<file path="src/rtl/gnt_lock.sv">
// Grant lock: binds each grant slot to its output lane until end of packet and exports held inputs as a busy mask.
// Optional idle-lane forced release is built when GNT_LOCK_TIMEOUT_EN is defined.
module gnt_lock #(
    parameter int WIDTH_N     = 10,
    parameter int AMOUNT_M    = 2,
    parameter int TIMEOUT_CYC = 1024
) (
    input  logic                               clk,
    input  logic                               reset,
    input  logic [AMOUNT_M-1:0][WIDTH_N-1:0]   gnt_i,
    input  logic                               gnt_vld_i,
    output logic                               gnt_rdy_o,
    input  logic [AMOUNT_M-1:0]                lane_last_i,
    input  logic [AMOUNT_M-1:0]                lane_beat_i,
    output logic [AMOUNT_M-1:0][WIDTH_N-1:0]   sel_o,
    output logic [AMOUNT_M-1:0]                lane_busy_o,
    output logic [WIDTH_N-1:0]                 busy_o,
    output logic [AMOUNT_M-1:0]                timeout_o
);

    typedef enum logic {EMPTY = 1'b0, PEND = 1'b1} pend_state_t;

    pend_state_t pend_state, pend_state_nx;
    logic                             pend_vld, rdy_q, capture, dispatch;
    logic [AMOUNT_M-1:0][WIDTH_N-1:0] pend_gnt, sel_q, sel_nx;
    logic [AMOUNT_M-1:0]              busy_q, busy_nx, needed, blocked, rel_last, expire;
    logic [WIDTH_N-1:0]               held;

    assign pend_vld = (pend_state == PEND);
    assign capture  = gnt_vld_i & rdy_q;

    always_comb begin
        held = '0;
        for (int m = 0; m < AMOUNT_M; m++) begin
            if (busy_q[m]) held |= sel_q[m];
        end
    end

    // Dispatch looks only at registered lane state, so a lane freed at this edge is usable one edge later.
    always_comb begin
        needed   = '0;
        blocked  = '0;
        rel_last = '0;
        for (int m = 0; m < AMOUNT_M; m++) begin
            needed[m]   = |pend_gnt[m];
            blocked[m]  = needed[m] & (busy_q[m] | (|(pend_gnt[m] & held)));
            rel_last[m] = busy_q[m] & lane_last_i[m];
        end
        dispatch = pend_vld & ~(|blocked);
    end

    always_comb begin
        pend_state_nx = pend_state;
        case (pend_state)
            EMPTY: if (capture)  pend_state_nx = PEND;
            PEND:  if (dispatch) pend_state_nx = EMPTY;
        endcase
    end

`ifdef GNT_LOCK_TIMEOUT_EN
    localparam int CNT_W = $clog2(TIMEOUT_CYC + 1);

    logic [AMOUNT_M-1:0][CNT_W-1:0] cnt_q, cnt_nx;
    logic [AMOUNT_M-1:0]            tmo_q;

    // End of packet wins over timeout, so an expiring lane that also sees its last beat reports no timeout.
    always_comb begin
        expire = '0;
        cnt_nx = cnt_q;
        for (int m = 0; m < AMOUNT_M; m++) begin
            expire[m] = busy_q[m] & ~lane_last_i[m] & (cnt_q[m] == CNT_W'(TIMEOUT_CYC));
            if (!busy_q[m] || rel_last[m] || expire[m] || lane_beat_i[m])
                cnt_nx[m] = '0;
            else
                cnt_nx[m] = cnt_q[m] + CNT_W'(1);
        end
    end

    always_ff @(posedge clk or posedge reset) begin
        if (reset) begin
            cnt_q <= '0;
            tmo_q <= '0;
        end else begin
            cnt_q <= cnt_nx;
            tmo_q <= expire;
        end
    end

    assign timeout_o = tmo_q;
`else
    logic unused_cfg;

    assign expire     = '0;
    assign timeout_o  = '0;
    assign unused_cfg = ^lane_beat_i ^ (TIMEOUT_CYC > 0);
`endif

    always_comb begin
        sel_nx  = sel_q;
        busy_nx = busy_q;
        for (int m = 0; m < AMOUNT_M; m++) begin
            if (rel_last[m] | expire[m]) begin
                busy_nx[m] = 1'b0;
                sel_nx[m]  = '0;
            end else if (dispatch & needed[m]) begin
                busy_nx[m] = 1'b1;
                sel_nx[m]  = pend_gnt[m];
            end
        end
    end

    // Ready is registered; it stays low through reset and rises on the first edge afterwards.
    always_ff @(posedge clk or posedge reset) begin
        if (reset) begin
            pend_state <= EMPTY;
            pend_gnt   <= '0;
            rdy_q      <= 1'b0;
            sel_q      <= '0;
            busy_q     <= '0;
        end else begin
            pend_state <= pend_state_nx;
            rdy_q      <= (pend_state_nx == EMPTY);
            sel_q      <= sel_nx;
            busy_q     <= busy_nx;
            if (capture) pend_gnt <= gnt_i;
        end
    end

    assign gnt_rdy_o   = rdy_q;
    assign sel_o       = sel_q;
    assign lane_busy_o = busy_q;
    assign busy_o      = held;

    for (genvar m = 0; m < AMOUNT_M; m++) begin : g_onehot
        a_onehot: assert property (@(posedge clk) disable iff (reset)
            capture |-> $onehot0(gnt_i[m]));
    end

endmodule
</file>
<file path="config.mk">
export PLATFORM = asap7
export DESIGN_NAME = gnt_lock
export DESIGN_NICKNAME = d
export VERILOG_FILES = /design/src/rtl/gnt_lock.sv
export SDC_FILE = /design/constraint.sdc
export NUM_CORES = 1
export LEC_CHECK = 0
export BUFFER_PORTS_ARGS = -buffer_cell BUFx2_ASAP7_75t_R
export CORE_ASPECT_RATIO = 0.6
export CORE_MARGIN = 1
export CORE_UTILIZATION = 49
export CORNER = WC
export DETAILED_ROUTE_END_ITERATION = 8
export PLACE_DENSITY = 0.88
export RECOVER_POWER = 25
export SLEW_MARGIN = 15
export SYNTH_ARGS = -nofsm -noshare
export SYNTH_HDL_FRONTEND = slang
export SYNTH_SLANG_ARGS = --single-unit
</file>
<file path="constraint.sdc">
# times in ps, capacitances in fF
create_clock -name clk -period 400 [get_ports clk]
set_input_delay 80 -clock clk [delete_from_list [all_inputs] [get_ports clk]]
set_output_delay 80 -clock clk [all_outputs]
set_load 2 [all_outputs]
</file>
# Yosys cells after proc, flatten, opt, wreduce, memory -nomap -nowiden
# Index checks and enable logic that the tools add are counted.
[word_totals]
register_bits = 44
inputBits = 27
output_inout_bits = 35
elab_cells = 44
[classes]
n_mux = 13
bitwise = 16
reduce_logical = 7
[op_table]
columns = ["cell", "count"]
rows = [
  ["$mux 10", 6],
  ["$reduce_or 10->1", 4],
  ["$and 10x10->10", 2],
  ["$or 10x10->10", 1],
  ["$and 1x1->1", 8],
  ["$mux 1", 6],
  ["$reduce_bool 2->1", 2],
  ["$not 1->1", 3],
  ["$or 1x1->1", 2],
  ["$pmux 1 s2", 1],
  ["$reduce_or 2->1", 1],
]

# Longest topological paths before layout
# Gate-level depths: netlist of the first run.
[logic_depth]
depth_word = 13
mapped_depth = 8

# Worst setup path before layout of the first run
# Ideal clock, no wire load.
[synth_timing]
kind = "reg2reg"
startpoint = "register busy_q[1] (netlist: lane_busy_o[1])"
endpoint = "register sel_q (netlist bit sel_o[10])"
setup_time_ps = 39.4
t_arrival_ps = 422.9
required_ps = 360.6
setup_slack_ps = -62.3
stages_incl_launch_ff = 9
n_path_buf = 2
period_less_slack_ps = 462.3
path_cell_list = "DFFASRHQNx1 -> BUFx6f -> OA22x2 -> OA22x2 -> OA211x2 -> AO21x2 -> BUFx6f -> AO221x1 -> OAI21x1"
[synth_between]
elab_chain_cells = 10
elab_cells_between_ends = 16
[synth_rtl]
columns = ["element", "line", "text"]
rows = [
  ["start, declared", "26", "logic [AMOUNT_M-1:0] busy_q, busy_nx, needed, blocked, rel_last, expire;"],
  ["start signal, assigned", "124", "busy_q <= busy_nx;"],
  ["$mux 10", "35", "if (busy_q[m]) held |= sel_q[m];"],
  ["$and 10x10->10", "46", "blocked[m] = needed[m] & (busy_q[m] | (|(pend_gnt[m] & held)));"],
  ["$reduce_or 10->1", "46", ""],
  ["$or 1x1->1", "46", ""],
  ["$and 1x1->1", "46", ""],
  ["$reduce_or 2->1", "49", "dispatch = pend_vld & ~(|blocked);"],
  ["$not 1->1", "49", ""],
  ["$and 1x1->1", "49", ""],
  ["$and 1x1->1", "105", "end else if (dispatch & needed[m]) begin"],
  ["$reduce_bool 2->1 (no line)", "--", ""],
  ["end signal, assigned", "123", "sel_q <= sel_nx;"],
  ["end, declared", "25", "logic [AMOUNT_M-1:0][WIDTH_N-1:0] pend_gnt, sel_q, sel_nx;"],
]
# Several ways; a longest one is shown, not always the timed one.
# A chain may end at the register's enable or synchronous reset.

# Final worst setup path of the first run
[layout_timing]
startpoint = "register busy_q[1] (netlist: lane_busy_o[1])"
endpoint = "register sel_q (netlist bit sel_o[5])"
[layout_between]
elab_chain_cells = 10
elab_cells_between_ends = 14
[layout_rtl]
columns = ["element", "line"]
rows = [
  ["$mux 10", "35"],
  ["$and 10x10->10", "46"],
  ["$reduce_or 10->1", "46"],
  ["$or 1x1->1", "46"],
  ["$and 1x1->1", "46"],
  ["$reduce_or 2->1 (*)", "49"],
  ["$not 1->1 (*)", "49"],
  ["$and 1x1->1 (*)", "49"],
  ["$and 1x1->1 (*)", "105"],
  ["$reduce_bool 2->1 (no line) (*)", "--"],
]
# Every way passes the cells marked *; elsewhere a longest branch is shown, timed or not.

==> qor.txt, run 1 <==
OUTCOME
--------------------------------------------------------------------------------------------
Outcome ....................................................................... complete, but fails checks
Violated checks ............................................................... setup timing

YOSYS
--------------------------------------------------------------------------------------------
Compound-cell area share of the yosys netlist .................................       31.07%
Distinct cells, synth .........................................................           23
Cell types occupying the most area after synthesis ............................ DFFASRHQNx1_ASAP7_75t_R (48%), AO221x1_ASAP7_75t_R (7.6%), OAI21x1_ASAP7_75t_R (6.8%)
Leading cell types by count after synthesis ................................... DFFASRHQNx1_ASAP7_75t_R (44), INVx1_ASAP7_75t_R (35), NAND2x1_ASAP7_75t_R (20), OAI21x1_ASAP7_75t_R (20), OA21x2_ASAP7_75t_R (19)
Synth Cell Area ...............................................................    34.54 µm²
Largest family of logic cells by synthesized area ............................. compound AO/OA/AOI/OAI gates
Most used flip-flop cell after synthesis ...................................... DFFASRHQNx1_ASAP7_75t_R
Adder-cell share of the synthesized area ......................................           0%
Post-synthesis area per instance ..............................................   0.1522 µm²
Sequential cell area fraction in the yosys report .............................       48.29%
Async set or reset register ratio after synthesis .............................       100.0%
Cell with the most instances after synthesis .................................. DFFASRHQNx1_ASAP7_75t_R
Area share of the leading cell type in the synthesized netlist ................       48.29%
Synth Warn # ..................................................................            1
Number of storage elements in the synthesis netlist ...........................           44
Basic-gate share of the synthesized area counting and, or, nand and nor cells .       10.81%
Cell type with the largest total area after synthesis ......................... DFFASRHQNx1_ASAP7_75t_R
Mapped Cells ..................................................................          227
XOR/XNOR Fraction of Synth Area ...............................................           0%

CLOCK NETWORK
--------------------------------------------------------------------------------------------
Clock Tree Root ............................................................... BUFx4_ASAP7_75t_R
Clock tree from TritonCTS .....................................................        built
Deepest level of the CTS H-tree ...............................................            2
CTS Hold Bufs .................................................................            0
Clock Path Buffers ............................................................            2
Clock Latency Late Sink .......................................................        83 ps
Clock buffer count from CTS ...................................................            5
Sink count of the clock tree ..................................................           44
Reg clk slew, reported paths ..................................................        39 ps

PLACEMENT
--------------------------------------------------------------------------------------------
Placer congestion estimate ....................................................       0.5977
DPL Wire Length ...............................................................     647.6 µm
Cell count after placement ....................................................          426
Quantity of I/O buffers inserted on ports .....................................           57

POWER AND IR DROP
--------------------------------------------------------------------------------------------
Cell area power density ....................................................... 15020 mW/mm²
Design Power ..................................................................     725.2 µW
Worst VDD drop ................................................................     10.54 mV
Static Leakage ................................................................     517.3 nW

FINAL LAYOUT
--------------------------------------------------------------------------------------------
Inserted Diodes ...............................................................            0
Final std cells w/o fill ......................................................          441
Final #Nets ...................................................................          421
Share of final-layout standard cells stronger than drive strength 1 ...........       50.63%
Area overhead of the layout relative to synthesis .............................       39.76%

TIMING
--------------------------------------------------------------------------------------------
Headroom to the max-slew limit ................................................   0.0006505%
RSZ-0062 raised after global routing ..........................................          yes
Achievable clock frequency ....................................................    2.185 GHz
Part of the cycle the worst path needs ........................................       114.4%
Count of endpoints failing setup in the final report ..........................           35
Post-layout min period ........................................................     457.6 ps
Hold Fails Final Rpt ..........................................................            0
Worst slew pin tran ...........................................................     320.0 ps
Worst Skew ....................................................................     5.599 ps
Worst Setup Slack, final ......................................................    -57.59 ps
Final Max Slew Viols ..........................................................            0

FLOORPLANNING
--------------------------------------------------------------------------------------------
Die W .........................................................................     12.84 µm
Die Y .........................................................................     8.503 µm
I/O pin total .................................................................           62
Total number of placement rows ................................................           23
Initial Utilization ...........................................................       51.50%
Core ar. ......................................................................    67.07 µm²
Floorplan die area ............................................................    109.2 µm²

ROUTE
--------------------------------------------------------------------------------------------
Count of nets left with antenna violations after detail routing ...............            0
Number of vias in the routed layout ...........................................         2872
Number of design rule violations left after detail routing ....................            0
Violation count after the first detailed-routing iteration ....................           56
Total routed wirelength .......................................................       852 µm
Routed via count divided by cell count ........................................        6.512
Detailed Routing Iterations Pass 1 ............................................            3
Routed wire per std cell ......................................................     1.932 µm

MIN PATH
--------------------------------------------------------------------------------------------
Worst min-delay path category .................................................       in2reg
Hold Startpoint ...............................................................     gnt_i[9]
Hold path depth ...............................................................            3
Capture endpoint of the worst hold path .......................................  pend_gnt[9]

SETUP PATH
--------------------------------------------------------------------------------------------
CP Data Arrival Time ..........................................................       509 ps
Capture point of the worst reg-to-reg path ....................................     sel_o[5]
CP Max Fanout .................................................................           11
Critical Path Source Type .....................................................         flop
Launch instance of the worst register-to-register path ........................ lane_busy_o[1]
Number of cell instances on the worst register-to-register path ...............            7
Crit path capture type ........................................................         flop
Crit path required time .......................................................       451 ps
Reg-to-reg setup timing slack .................................................       -58 ps
Crit Path Category ............................................................      reg2reg

RUN
--------------------------------------------------------------------------------------------
Max Cap Viol ..................................................................            0

GRT
--------------------------------------------------------------------------------------------
Pin count of the biggest net entering global routing ..........................           25
Number of global-route vias before repair .....................................         2675
Wire length of the first global-routing pass ..................................      1330 µm
Global-route usage over all layers ............................................       9.837%
Residual overflow from global routing .........................................            0

-- final cells by class --
cell class / instances / area [µm²]
clock buffer: 7 / 0.7582
clock inverter: 1 / 0.08748
fill: 367 / 18.79
inverter: 35 / 1.662
multi-input combinational: 130 / 14.94
sequential: 44 / 16.68
tap: 46 / 1.341
tie: 46 / 2.012
timing repair buffer: 132 / 10.79
-- how the worst max path moves through the flow --
| stage | endpoint | depth (start not counted) | start |
|---|---|---|---|
| after floorplan | sel_o[10] | 8 | lane_busy_o[1] |
| final | sel_o[5] | 7 | lane_busy_o[1] |
| after CTS | sel_o[5] | 7 | lane_busy_o[0] |
| after detailed placement | lane_busy_o[0] | 8 | lane_busy_o[1] |
| after global placement | lane_busy_o[0] | 8 | lane_busy_o[1] |
| after global routing | sel_o[10] | 8 | lane_busy_o[0] |
-- layer usage --
metal | vias up | GRT usage (%) | routed length [µm]
M1 | 1080 | - | -
M5 | 2 | 2.347 | 29
M4 | 40 | 4.241 | 125
M3 | 223 | 18.36 | 386
M6 | 0 | 0 | 0
M7 | - | 0 | 0
M2 | 1527 | 23.24 | 310
-- flip-flops by register name, summed over array words and instances (netlist names) --
signal,count
gnt_rdy_o,1
lane_busy_o,2
pend_gnt,20
pend_state,1
sel_o,20
-- layout by cell type (no fill, tap or decap), types with 3 or more instances in the layout --
| cell type | Yosys | routed |
|---|---|---|
| INVx2_ASAP7_75t_R | 0 | 9 |
| AND4x1_ASAP7_75t_R | 6 | 6 |
| BUFx3_ASAP7_75t_R | 2 | 20 |
| TIEHIx1_ASAP7_75t_R | 1 | 44 |
| BUFx2_ASAP7_75t_R | 10 | 101 |
| AO221x1_ASAP7_75t_R | 18 | 18 |
| BUFx4_ASAP7_75t_R | 0 | 5 |
| OAI21x1_ASAP7_75t_R | 20 | 20 |
| DFFASRHQNx1_ASAP7_75t_R | 44 | 44 |
| INVx1_ASAP7_75t_R | 35 | 26 |
| BUFx6f_ASAP7_75t_R | 6 | 12 |
| NOR2x1_ASAP7_75t_R | 3 | 3 |
| AO21x2_ASAP7_75t_R | 2 | 5 |
| AOI21x1_ASAP7_75t_R | 5 | 5 |
| NAND2x1_ASAP7_75t_R | 20 | 20 |
| OR2x2_ASAP7_75t_R | 3 | 3 |
| OA211x2_ASAP7_75t_R | 4 | 4 |
| OA22x2_ASAP7_75t_R | 15 | 15 |
| OA21x2_ASAP7_75t_R | 19 | 19 |
-- logic make-up after synthesis --
group	after synthesis
AOI/OAI and AO/OA	87
buffers and inverters	53
DFF	44
other	2
and+or+nand+nor	41
-- worst max-delay path: stages, from the launching register on --
cell and delay (ps):
DFFASRHQNx1_ASAP7_75t_R 106, BUFx6f_ASAP7_75t_R 43, OA22x2_ASAP7_75t_R 48, OR2x2_ASAP7_75t_R 36, OA211x2_ASAP7_75t_R 62, AO21x2_ASAP7_75t_R 55, AO221x1_ASAP7_75t_R 58, OAI21x1_ASAP7_75t_R 16
-- per-stage QoR --
stage | TNS (ps) | hold WS [ps] | utilization (%) | instance area (µm²) | setup WS, ps
final | -1541 | 23.78 | 71.98 | 48.27 | -57.59
after global routing | -1822 | 21.70 | 71.98 | 48.27 | -63.13
after CTS | -1350 | 23.22 | 71.70 | 48.08 | -51.72
after detailed placement | -1627 | 98.38 | 68.28 | 45.80 | -81.68
after global placement | -1428 | 95.40 | 68.28 | 45.80 | -71.30
after floorplan | -1254 | 87.01 | - | 36.64 | -60.53
-- where the power goes --
group          total [mW]  internal, mW  switching, mW
clock              0.0604        0.0272         0.0332
sequential          0.222         0.176         0.0454
combinational       0.443         0.229          0.214
-- timing repair --
action                                  4_1_cts  5_1_grt
gates cloned                                  2        0
pin swaps                                    13        4
endpoints found under the setup margin       36       36
gates resized for setup                      42        4
setup buffers                                 3        2
Power figures use the tool's default switching activity.
==> run 2: changes to the inputs <==
--- a/config.mk
+++ b/config.mk
@@ -5,13 +5,14 @@
 export SDC_FILE = /design/constraint.sdc
 export NUM_CORES = 1
 export LEC_CHECK = 0
+export ABC_AREA = 1
 export BUFFER_PORTS_ARGS = -buffer_cell BUFx2_ASAP7_75t_R
 export CORE_ASPECT_RATIO = 0.6
 export CORE_MARGIN = 1
-export CORE_UTILIZATION = 49
+export CORE_UTILIZATION = 50
 export CORNER = WC
 export DETAILED_ROUTE_END_ITERATION = 8
-export PLACE_DENSITY = 0.88
+export PLACE_DENSITY = 0.89
 export RECOVER_POWER = 25
 export SLEW_MARGIN = 15
 export SYNTH_ARGS = -nofsm -noshare
==> run 2 against run 1 <==
The flow still finishes with violations (setup timing). Clock power is essentially flat. Routed wire length grew 6.0%. Die area grew 6.4%. Register-to-register slack lost 21 ps. Core utilization shrank 0.62 points. Power shrank 10%. Worst setup slack lost 21 ps. Flip-flop and latch count is the same. Sequential power shrank 18%. Synthesized cell count grew 22%. Combinational power shrank 7.9%. Fmax shrank 4.3%. Critical endpoint is now sel_o[18].
==> qor.txt, run 2 <==
OUTCOME
----------------------------------------------------------------------------------
Outcome ............................................................. complete, but fails checks   unchanged
Violated checks ..................................................... setup timing   unchanged

RUN
----------------------------------------------------------------------------------
Max Cap Viol ........................................................            0   unchanged

YOSYS
----------------------------------------------------------------------------------
Cell types occupying the most area after synthesis .................. DFFASRHQNx1_ASAP7_75t_R (44%), OAI21x1_ASAP7_75t_R (12%), NAND3x1_ASAP7_75t_R (8.4%)   was DFFASRHQNx1_ASAP7_75t_R (48%), AO221x1_ASAP7_75t_R (7.6%), OAI21x1_ASAP7_75t_R (6.8%)
Post-synthesis area per instance ....................................   0.1368 µm²   was 0.1522 µm²
Most used flip-flop cell after synthesis ............................ DFFASRHQNx1_ASAP7_75t_R   unchanged
Synth Cell Area .....................................................    38.04 µm²   was 34.54 µm²
Mapped Cells ........................................................          278   was 227
Synth Warn # ........................................................            1   unchanged
Async set or reset register ratio after synthesis ...................       100.0%   unchanged
Cell with the most instances after synthesis ........................ INVx1_ASAP7_75t_R   was DFFASRHQNx1_ASAP7_75t_R
Leading cell types by count after synthesis ......................... INVx1_ASAP7_75t_R (49), DFFASRHQNx1_ASAP7_75t_R (44), OAI21x1_ASAP7_75t_R (40)   was DFFASRHQNx1_ASAP7_75t_R (44), INVx1_ASAP7_75t_R (35), NAND2x1_ASAP7_75t_R (20), OAI21x1_ASAP7_75t_R (20), OA21x2_ASAP7_75t_R (19)
Cell type with the largest total area after synthesis ............... DFFASRHQNx1_ASAP7_75t_R   unchanged
Sequential cell area fraction in the yosys report ...................       43.85%   was 48.29%
Area share of the leading cell type in the synthesized netlist ......       43.85%   was 48.29%
Number of storage elements in the synthesis netlist .................           44   unchanged
Distinct cells, synth ...............................................           18   was 23

FINAL LAYOUT
----------------------------------------------------------------------------------
Area of all sequential standard cells ...............................    16.68 µm²   unchanged
Share of final-layout standard cells stronger than drive strength 1 .       34.46%   was 50.63%
Commonest cells after routing, fill and taps aside .................. BUFx2_ASAP7_75t_R (112), INVx1_ASAP7_75t_R (48), DFFASRHQNx1_ASAP7_75t_R (44), TIEHIx1_ASAP7_75t_R (44), OAI21x1_ASAP7_75t_R (40)   was BUFx2_ASAP7_75t_R (101), DFFASRHQNx1_ASAP7_75t_R (44), TIEHIx1_ASAP7_75t_R (44)
Area overhead of the layout relative to synthesis ...................       36.53%   was 39.76%
Inserted Diodes .....................................................            0   unchanged
Area of combinational cells with multiple inputs ....................    18.40 µm²   was 14.94 µm²
Final std cells w/o fill ............................................          492   was 441
Final #Nets .........................................................          470   was 421
Final core utilization ..............................................       71.35%   was 71.98%
Most common cell after layout, fill and taps aside .................. BUFx2_ASAP7_75t_R   unchanged
# fillers ...........................................................          374   was 367

CLOCK NETWORK
----------------------------------------------------------------------------------
Clock Path Buffers ..................................................            2   unchanged
Clock Latency Late Sink .............................................        83 ps   about the same
Reg clk slew, reported paths ........................................        37 ps   was 39 ps
Deepest level of the CTS H-tree .....................................            2   unchanged
Sink count of the clock tree ........................................           44   unchanged
Clock Tree Root ..................................................... BUFx4_ASAP7_75t_R   unchanged
Clock buffer count from CTS .........................................            5   unchanged
Clock tree from TritonCTS ...........................................        built   unchanged

ROUTE
----------------------------------------------------------------------------------
M2 wire length ......................................................       316 µm   was 310 µm
Routed wire per std cell ............................................     1.835 µm   was 1.932 µm
Routed via count divided by cell count ..............................        6.297   was 6.512
Total routed wirelength .............................................       903 µm   was 852 µm
Count of nets left with antenna violations after detail routing .....            0   unchanged
Number of vias in the routed layout .................................         3098   was 2872
Detailed Routing Iterations Pass 1 ..................................            3   unchanged
Number of design rule violations left after detail routing ..........            0   unchanged
Length of routed M3 wiring ..........................................       424 µm   was 386 µm
Violation count after the first detailed-routing iteration ..........           70   was 56
Detail Route M4 WL ..................................................       134 µm   was 125 µm

TIMING
----------------------------------------------------------------------------------
Worst Skew ..........................................................     5.808 ps   was 5.599 ps
Total negative slack ................................................     -2022 ps   was -1541 ps
Worst Setup Slack, final ............................................    -78.12 ps   was -57.59 ps
Hold Fails Final Rpt ................................................            0   unchanged
Headroom to the max-slew limit ......................................       10.97%   was 0.0006505%
Achievable clock frequency ..........................................    2.092 GHz   was 2.185 GHz
Worst slew pin tran .................................................     284.9 ps   was 320.0 ps
Count of endpoints failing setup in the final report ................           35   unchanged
Final Max Slew Viols ................................................            0   unchanged
RSZ-0062 raised after global routing ................................          yes   unchanged
Part of the cycle the worst path needs ..............................       119.5%   was 114.4%
Post-layout min period ..............................................     478.1 ps   was 457.6 ps

POWER AND IR DROP
----------------------------------------------------------------------------------
Static Leakage ......................................................     562.2 nW   was 517.3 nW
Worst VDD drop ......................................................     7.062 mV   was 10.54 mV
Cell area power density ............................................. 12510 mW/mm²   was 15020 mW/mm²

FLOORPLANNING
----------------------------------------------------------------------------------
Total number of placement rows ......................................           24   was 23
I/O pin total .......................................................           62   unchanged
Die Y ...............................................................     8.756 µm   was 8.503 µm
Core ar. ............................................................    72.78 µm²   was 67.07 µm²
Initial Utilization .................................................       52.26%   was 51.50%
Die W ...............................................................     13.26 µm   was 12.84 µm
Floorplan die area ..................................................    116.1 µm²   was 109.2 µm²

PLACEMENT
----------------------------------------------------------------------------------
Quantity of I/O buffers inserted on ports ...........................           57   unchanged
Cell count after placement ..........................................          481   was 426
Placer congestion estimate ..........................................       0.5605   was 0.5977
DPL Wire Length .....................................................     752.2 µm   was 647.6 µm

GRT
----------------------------------------------------------------------------------
Number of global-route vias before repair ...........................         2878   was 2675
Global-route usage over all layers ..................................       9.708%   was 9.837%
Residual overflow from global routing ...............................            0   unchanged
Wire length of the first global-routing pass ........................      1407 µm   was 1330 µm
Pin count of the biggest net entering global routing ................           24   was 25

SETUP PATH
----------------------------------------------------------------------------------
Launch instance of the worst register-to-register path .............. lane_busy_o[1]   unchanged
Peak per-stage delay on the critical path ...........................       111 ps   was 106 ps
Crit path required time .............................................       455 ps   was 451 ps
CP Max Fanout .......................................................            7   was 11
Cell type of the slowest stage on the worst timing path ............. DFFASRHQNx1_ASAP7_75t_R   unchanged
Sequence of cells on the critical path .............................. BUFx6f, NOR2x1, OAI21x1, NAND2x1, NOR3x1, AOI21x1, NOR2x1, NAND2x1, OAI21x1, BUFx6f, OAI21x1   was BUFx6f, OA22x2, OR2x2, OA211x2, AO21x2, AO221x1, OAI21x1
Worst path bufs/invs ................................................            2   was 1
Crit-path leading delay family ...................................... simple AND/OR/NAND/NOR gates   was compound AO/OA/AOI/OAI gates
Crit path capture type ..............................................         flop   unchanged
CP Data Arrival Time ................................................       533 ps   was 509 ps
Crit Path Category ..................................................      reg2reg   unchanged
First element of the critical path .................................. lane_busy_o[1]   unchanged
CP most frequent cell ............................................... OAI21x1_ASAP7_75t_R
Critical Path Source Type ...........................................         flop   unchanged

MIN PATH
----------------------------------------------------------------------------------
Worst min-delay path category .......................................       in2reg   unchanged
Hold Startpoint ..................................................... lane_last_i[1]   was gnt_i[9]

==> run 2: cell types whose count changed after synthesis, sizes merged, moves of 4 or more <==
cell,delta
AND3,+17
AO21,+26
AO221,-18
INV,+15
NAND2,-9
NAND3,+20
NOR2,+22
OA21,-19
OA211,-4
OA22,-15
OAI21,+20
==> run 2: power by group <==
group	internal, mW	switching, mW
Clock	0.0280	0.0321
Combinational	0.178	0.230
Sequential	0.151	0.0297
==> run 2: metal layers <==
| metal | up-vias | part of all wire [%] | global-route usage [%] |
|---|---|---|---|
| M3 | 253 | 47 | 18.54 |
| M4 | 38 | 15 | 4.048 |
| M7 | - | 0 | 0 |
| M5 | 0 | 3.0 | 2.376 |
| M2 | 1625 | 35 | 22.52 |
| M6 | 0 | 0 | 0 |
| M1 | 1182 | - | - |
==> run 2: cells by family (layout without fill, tap and decap cells) <==
kind of cell | after synthesis | in the layout | share of synthesized area (%)
AND/OR/NAND/NOR | 91 | 91 | 25.53
AO/OA/AOI/OAI | 76 | 76 | 20.97
buffers and inverters | 65 | 187 | 9.429
flip-flops | 44 | 44 | 43.85
other | 2 | 46 | 0.2300
==> run 2: repair_timing <==
action | in CTS | in global routing
pin swaps | 2 | 0
setup endpoints to repair | 37 | 37
gates cloned | 0 | 1
resized for setup | 7 | 12
hold buffers | 0 | 0
setup buffers | 1 | 1
==> run 2: worst paths after layout <==
check	endpoint	slack, ps	cells after the start
max	sel_o[18]	-78	11
min	lane_busy_o[1]	33	3
max reg2reg	sel_o[18]	-78	11
min reg2reg	sel_o[15]	109	2
max in group asynchronous	sel_o[16]	181	3
min in group asynchronous	gnt_rdy_o	64	2
==> run 2: stage by stage <==
step                total power [mW]  cell area (µm²)  setup slack [ps]  hold WS (ps)
floorplan                     0.4443            40.55            -44.32         85.74
global placement              0.5626            50.32            -47.85         107.9
detailed placement            0.5726            50.32            -63.74         109.7
CTS                           0.6400            51.48            -67.02         26.04
global route                  0.6716            51.93            -92.63         31.55
finish                        0.6497            51.93            -78.12         33.27
==> run 2: layout make-up <==
type / instances / area share, %
tie: 46 / 3.874
sequential: 44 / 32.12
inverter: 50 / 4.351
tap: 48 / 2.695
clock buffer: 8 / 1.600
multi-input combinational: 167 / 35.43
timing repair buffer: 129 / 19.93
==> run 2: tightest hold or removal path, cell delays in order <==
cell and delay (ps):
BUFx2_ASAP7_75t_R 22, NOR2x1_ASAP7_75t_R 13, AO21x1_ASAP7_75t_R 27
==> run 3: changes to the inputs <==
--- a/config.mk
+++ b/config.mk
@@ -9,10 +9,10 @@
 export BUFFER_PORTS_ARGS = -buffer_cell BUFx2_ASAP7_75t_R
 export CORE_ASPECT_RATIO = 0.6
 export CORE_MARGIN = 1
-export CORE_UTILIZATION = 50
+export CORE_UTILIZATION = 45
 export CORNER = WC
 export DETAILED_ROUTE_END_ITERATION = 8
-export PLACE_DENSITY = 0.89
+export PLACE_DENSITY = 0.82
 export RECOVER_POWER = 25
 export SLEW_MARGIN = 15
 export SYNTH_ARGS = -nofsm -noshare
==> run 3 against run 2 <==
The run still ends with setup timing unresolved. Global-route usage is 0.88 points lower. Sequential power barely moved. Via count decreased by 1.8%. Flip-flop and latch count is the same. Critical path type unchanged.
==> qor.txt, run 3 (same netlist as run 2, synthesis figures left out) <==
FINAL LAYOUT
----------------------------------------------------------------------------------
Inserted Diodes .....................................................            0   unchanged
Share of final-layout standard cells stronger than drive strength 1 .       34.32%   was 34.46%
Final #Nets .........................................................          467   was 470
Fin area ............................................................    51.73 µm²   was 51.93 µm²
Most common cell after layout, fill and taps aside .................. BUFx2_ASAP7_75t_R   unchanged
Area overhead of the layout relative to synthesis ...................       35.99%   was 36.53%
Commonest cells after routing, fill and taps aside .................. BUFx2_ASAP7_75t_R (110), INVx1_ASAP7_75t_R (46), DFFASRHQNx1_ASAP7_75t_R (44), TIEHIx1_ASAP7_75t_R (44), OAI21x1_ASAP7_75t_R (40)   was BUFx2_ASAP7_75t_R (112), INVx1_ASAP7_75t_R (48), DFFASRHQNx1_ASAP7_75t_R (44), TIEHIx1_ASAP7_75t_R (44), OAI21x1_ASAP7_75t_R (40)
Final core utilization ..............................................       62.31%   was 71.35%
Final std cells w/o fill ............................................          492   unchanged

SETUP PATH
----------------------------------------------------------------------------------
Critical Path Source Type ...........................................         flop   unchanged
CP Data Arrival Time ................................................       536 ps   was 533 ps
CP Max Fanout .......................................................           12   was 7
Worst path bufs/invs ................................................            2   unchanged
Crit Path Category ..................................................      reg2reg   unchanged
Crit path capture type ..............................................         flop   unchanged
Crit path required time .............................................       476 ps   was 455 ps
Peak per-stage delay on the critical path ...........................        99 ps   was 111 ps
Cell type of the slowest stage on the worst timing path ............. DFFASRHQNx1_ASAP7_75t_R   unchanged
Reg-to-reg setup timing slack .......................................       -60 ps   was -78 ps
Crit-path leading delay family ...................................... simple AND/OR/NAND/NOR gates   unchanged
Sequence of cells on the critical path .............................. BUFx6f, NOR2x1, OAI21x1, NAND2x1, NOR2x1, AOI21x1, NOR3x1, BUFx2, NAND3x1, OAI21x1   was BUFx6f, NOR2x1, OAI21x1, NAND2x1, NOR3x1, AOI21x1, NOR2x1, NAND2x1, OAI21x1, BUFx6f, OAI21x1

FLOORPLANNING
----------------------------------------------------------------------------------
Floorplan die area ..................................................    126.5 µm²   was 116.1 µm²
Core ar. ............................................................    83.02 µm²   was 72.78 µm²
I/O pin total .......................................................           62   unchanged
Die W ...............................................................     13.87 µm   was 13.26 µm
Die Y ...............................................................     9.121 µm   was 8.756 µm
Initial Utilization .................................................       45.82%   was 52.26%
Total number of placement rows ......................................           26   was 24

TIMING
----------------------------------------------------------------------------------
Post-layout min period ..............................................     459.9 ps   was 478.1 ps
Worst slew pin tran .................................................     288.8 ps   was 284.9 ps
Count of endpoints failing setup in the final report ................           35   unchanged
Achievable clock frequency ..........................................    2.174 GHz   was 2.092 GHz
Worst Setup Slack, final ............................................    -59.88 ps   was -78.12 ps
RSZ-0062 raised after global routing ................................          yes   unchanged
Headroom to the max-slew limit ......................................       9.751%   was 10.97%
Part of the cycle the worst path needs ..............................       115.0%   was 119.5%
Hold Fails Final Rpt ................................................            0   unchanged
Worst hold slack ....................................................     30.73 ps   was 33.27 ps
Worst Skew ..........................................................     5.539 ps   was 5.808 ps
Final Max Slew Viols ................................................            0   unchanged
Total negative slack ................................................     -1623 ps   was -2022 ps

ROUTE
----------------------------------------------------------------------------------
Violation count after the first detailed-routing iteration ..........           66   was 70
Detailed Routing Iterations Pass 1 ..................................            4   was 3
Number of design rule violations left after detail routing ..........            0   unchanged
Routed wire per std cell ............................................     1.778 µm   was 1.835 µm
Total routed wirelength .............................................       875 µm   was 903 µm
Routed via count divided by cell count ..............................        6.181   was 6.297
Count of nets left with antenna violations after detail routing .....            0   unchanged
Number of vias in the routed layout .................................         3041   was 3098

POWER AND IR DROP
----------------------------------------------------------------------------------
Clock power frac ....................................................         9.6%   was 9.3%
Static Leakage ......................................................     560.6 nW   was 562.2 nW
Cell area power density ............................................. 12340 mW/mm²   was 12510 mW/mm²
Share of power burned in registers ..................................        28.1%   was 27.9%
Relative contribution of combinational cells to total power .........        62.3%   was 62.9%
Switching part of the total power ...................................       44.38%   was 44.88%
Design Power ........................................................     638.1 µW   was 649.7 µW
Int Pwr .............................................................     354.3 µW   was 357.6 µW
Switching power total ...............................................     283.2 µW   was 291.5 µW
Worst VDD drop ......................................................     3.185 mV   was 7.062 mV

OUTCOME
----------------------------------------------------------------------------------
Violated checks ..................................................... setup timing   unchanged
Outcome ............................................................. complete, but fails checks   unchanged

PLACEMENT
----------------------------------------------------------------------------------
DPL Wire Length .....................................................     742.8 µm   was 752.2 µm
Placer congestion estimate ..........................................       0.5770   was 0.5605
Quantity of I/O buffers inserted on ports ...........................           57   unchanged
Cell count after placement ..........................................          483   was 481
Post-Place Setup Slack ..............................................    -66.36 ps   was -63.74 ps
DP Area .............................................................    50.39 µm²   was 50.32 µm²

GRT
----------------------------------------------------------------------------------
Number of global-route vias before repair ...........................         2898   was 2878
GR Util M3 ..........................................................       15.73%   was 18.54%
Top Usage Layer GRT .................................................           M2   unchanged
Wire length of the first global-routing pass ........................      1410 µm   was 1407 µm
Residual overflow from global routing ...............................            0   unchanged
Pin count of the biggest net entering global routing ................           45   was 24
Routing usage on M2 .................................................       22.18%   was 22.52%
Global-route usage over all layers ..................................       8.832%   was 9.708%
M4 capacity usage during global routing .............................       2.961%   was 4.048%

MIN PATH
----------------------------------------------------------------------------------
Worst min-delay path category .......................................       in2reg   unchanged

CLOCK NETWORK
----------------------------------------------------------------------------------
Deepest level of the CTS H-tree .....................................            2   unchanged
Clock tree from TritonCTS ...........................................        built   unchanged
CTS Hold Bufs .......................................................            0   unchanged
Sink count of the clock tree ........................................           44   unchanged
Clock Latency Late Sink .............................................        82 ps   was 83 ps
Clock buffer count from CTS .........................................            5   unchanged
Clock Path Buffers ..................................................            2   unchanged
Reg clk slew, reported paths ........................................        36 ps   was 37 ps
Clock Tree Root ..................................................... BUFx4_ASAP7_75t_R   unchanged

RUN
----------------------------------------------------------------------------------
Max Cap Viol ........................................................            0   unchanged

==> run 3: changes by cell type in the layout (fill, tap and decap cells not counted), moves of 2 or more <==
cell and delta:
BUFx2_ASAP7_75t_R -2, BUFx3_ASAP7_75t_R -2, BUFx4f_ASAP7_75t_R -2, INVx1_ASAP7_75t_R -2, INVx2_ASAP7_75t_R +3
==> run 3: power by group through the flow <==
stage	Sequential [mW]	Combinational (mW)	Clock, mW
final	0.179	0.398	0.0611
after global routing	0.182	0.415	0.0646
after CTS	0.180	0.397	0.0616
after detailed placement	0.182	0.386	0
after global placement	0.181	0.379	0
after floorplan	0.185	0.259	0
==> run 3: worst reg2reg max path: stages (launching register included) <==
cell and delay, ps:
DFFASRHQNx1_ASAP7_75t_R 99, BUFx6f_ASAP7_75t_R 47, NOR2x1_ASAP7_75t_R 32, OAI21x1_ASAP7_75t_R 21, NAND2x1_ASAP7_75t_R 29, NOR2x1_ASAP7_75t_R 26, AOI21x1_ASAP7_75t_R 31, NOR3x1_ASAP7_75t_R 59
BUFx2_ASAP7_75t_R 58, NAND3x1_ASAP7_75t_R 28, OAI21x1_ASAP7_75t_R 23
==> run 3: path summary, 6_finish.rpt <==
path / endpoint / cells past startpoint / from
max in group asynchronous: lane_busy_o[0] / 3 / reset
setup reg to reg: sel_o[5] / 10 / lane_busy_o[1]
hold reg to reg: sel_o[11] / 2 / sel_o[11]
min in group asynchronous: gnt_rdy_o / 3 / reset
setup / recovery: sel_o[5] / 10 / lane_busy_o[1]
hold / removal: lane_busy_o[1] / 3 / lane_last_i[1]
==> run 3: timing repair <==
item / in CTS / in global routing
pin swaps: 2 / 0
setup endpoints to repair: 37 / 36
setup buffers: 1 / 1
hold endpoints to repair: 0 / 0
gates resized for setup: 9 / 1
==> run 3: layout make-up <==
cell class	count	area, µm²
Fill cell	426	31.29
Sequential cell	44	16.68
Multi-Input combinational cell	167	18.33
Timing Repair Buffer	126	10.09
Clock buffer	7	0.8602
Tie cell	46	2.012
Inverter	50	2.245
Tap cell	52	1.516
==> run 3: routing by layer <==
layer  wire length, µm  up-vias
M7                   0        -
M6                   0        0
M5                  32        0
M4                 112       36
M3                 384      212
M2                 346     1617
M1                   -     1176
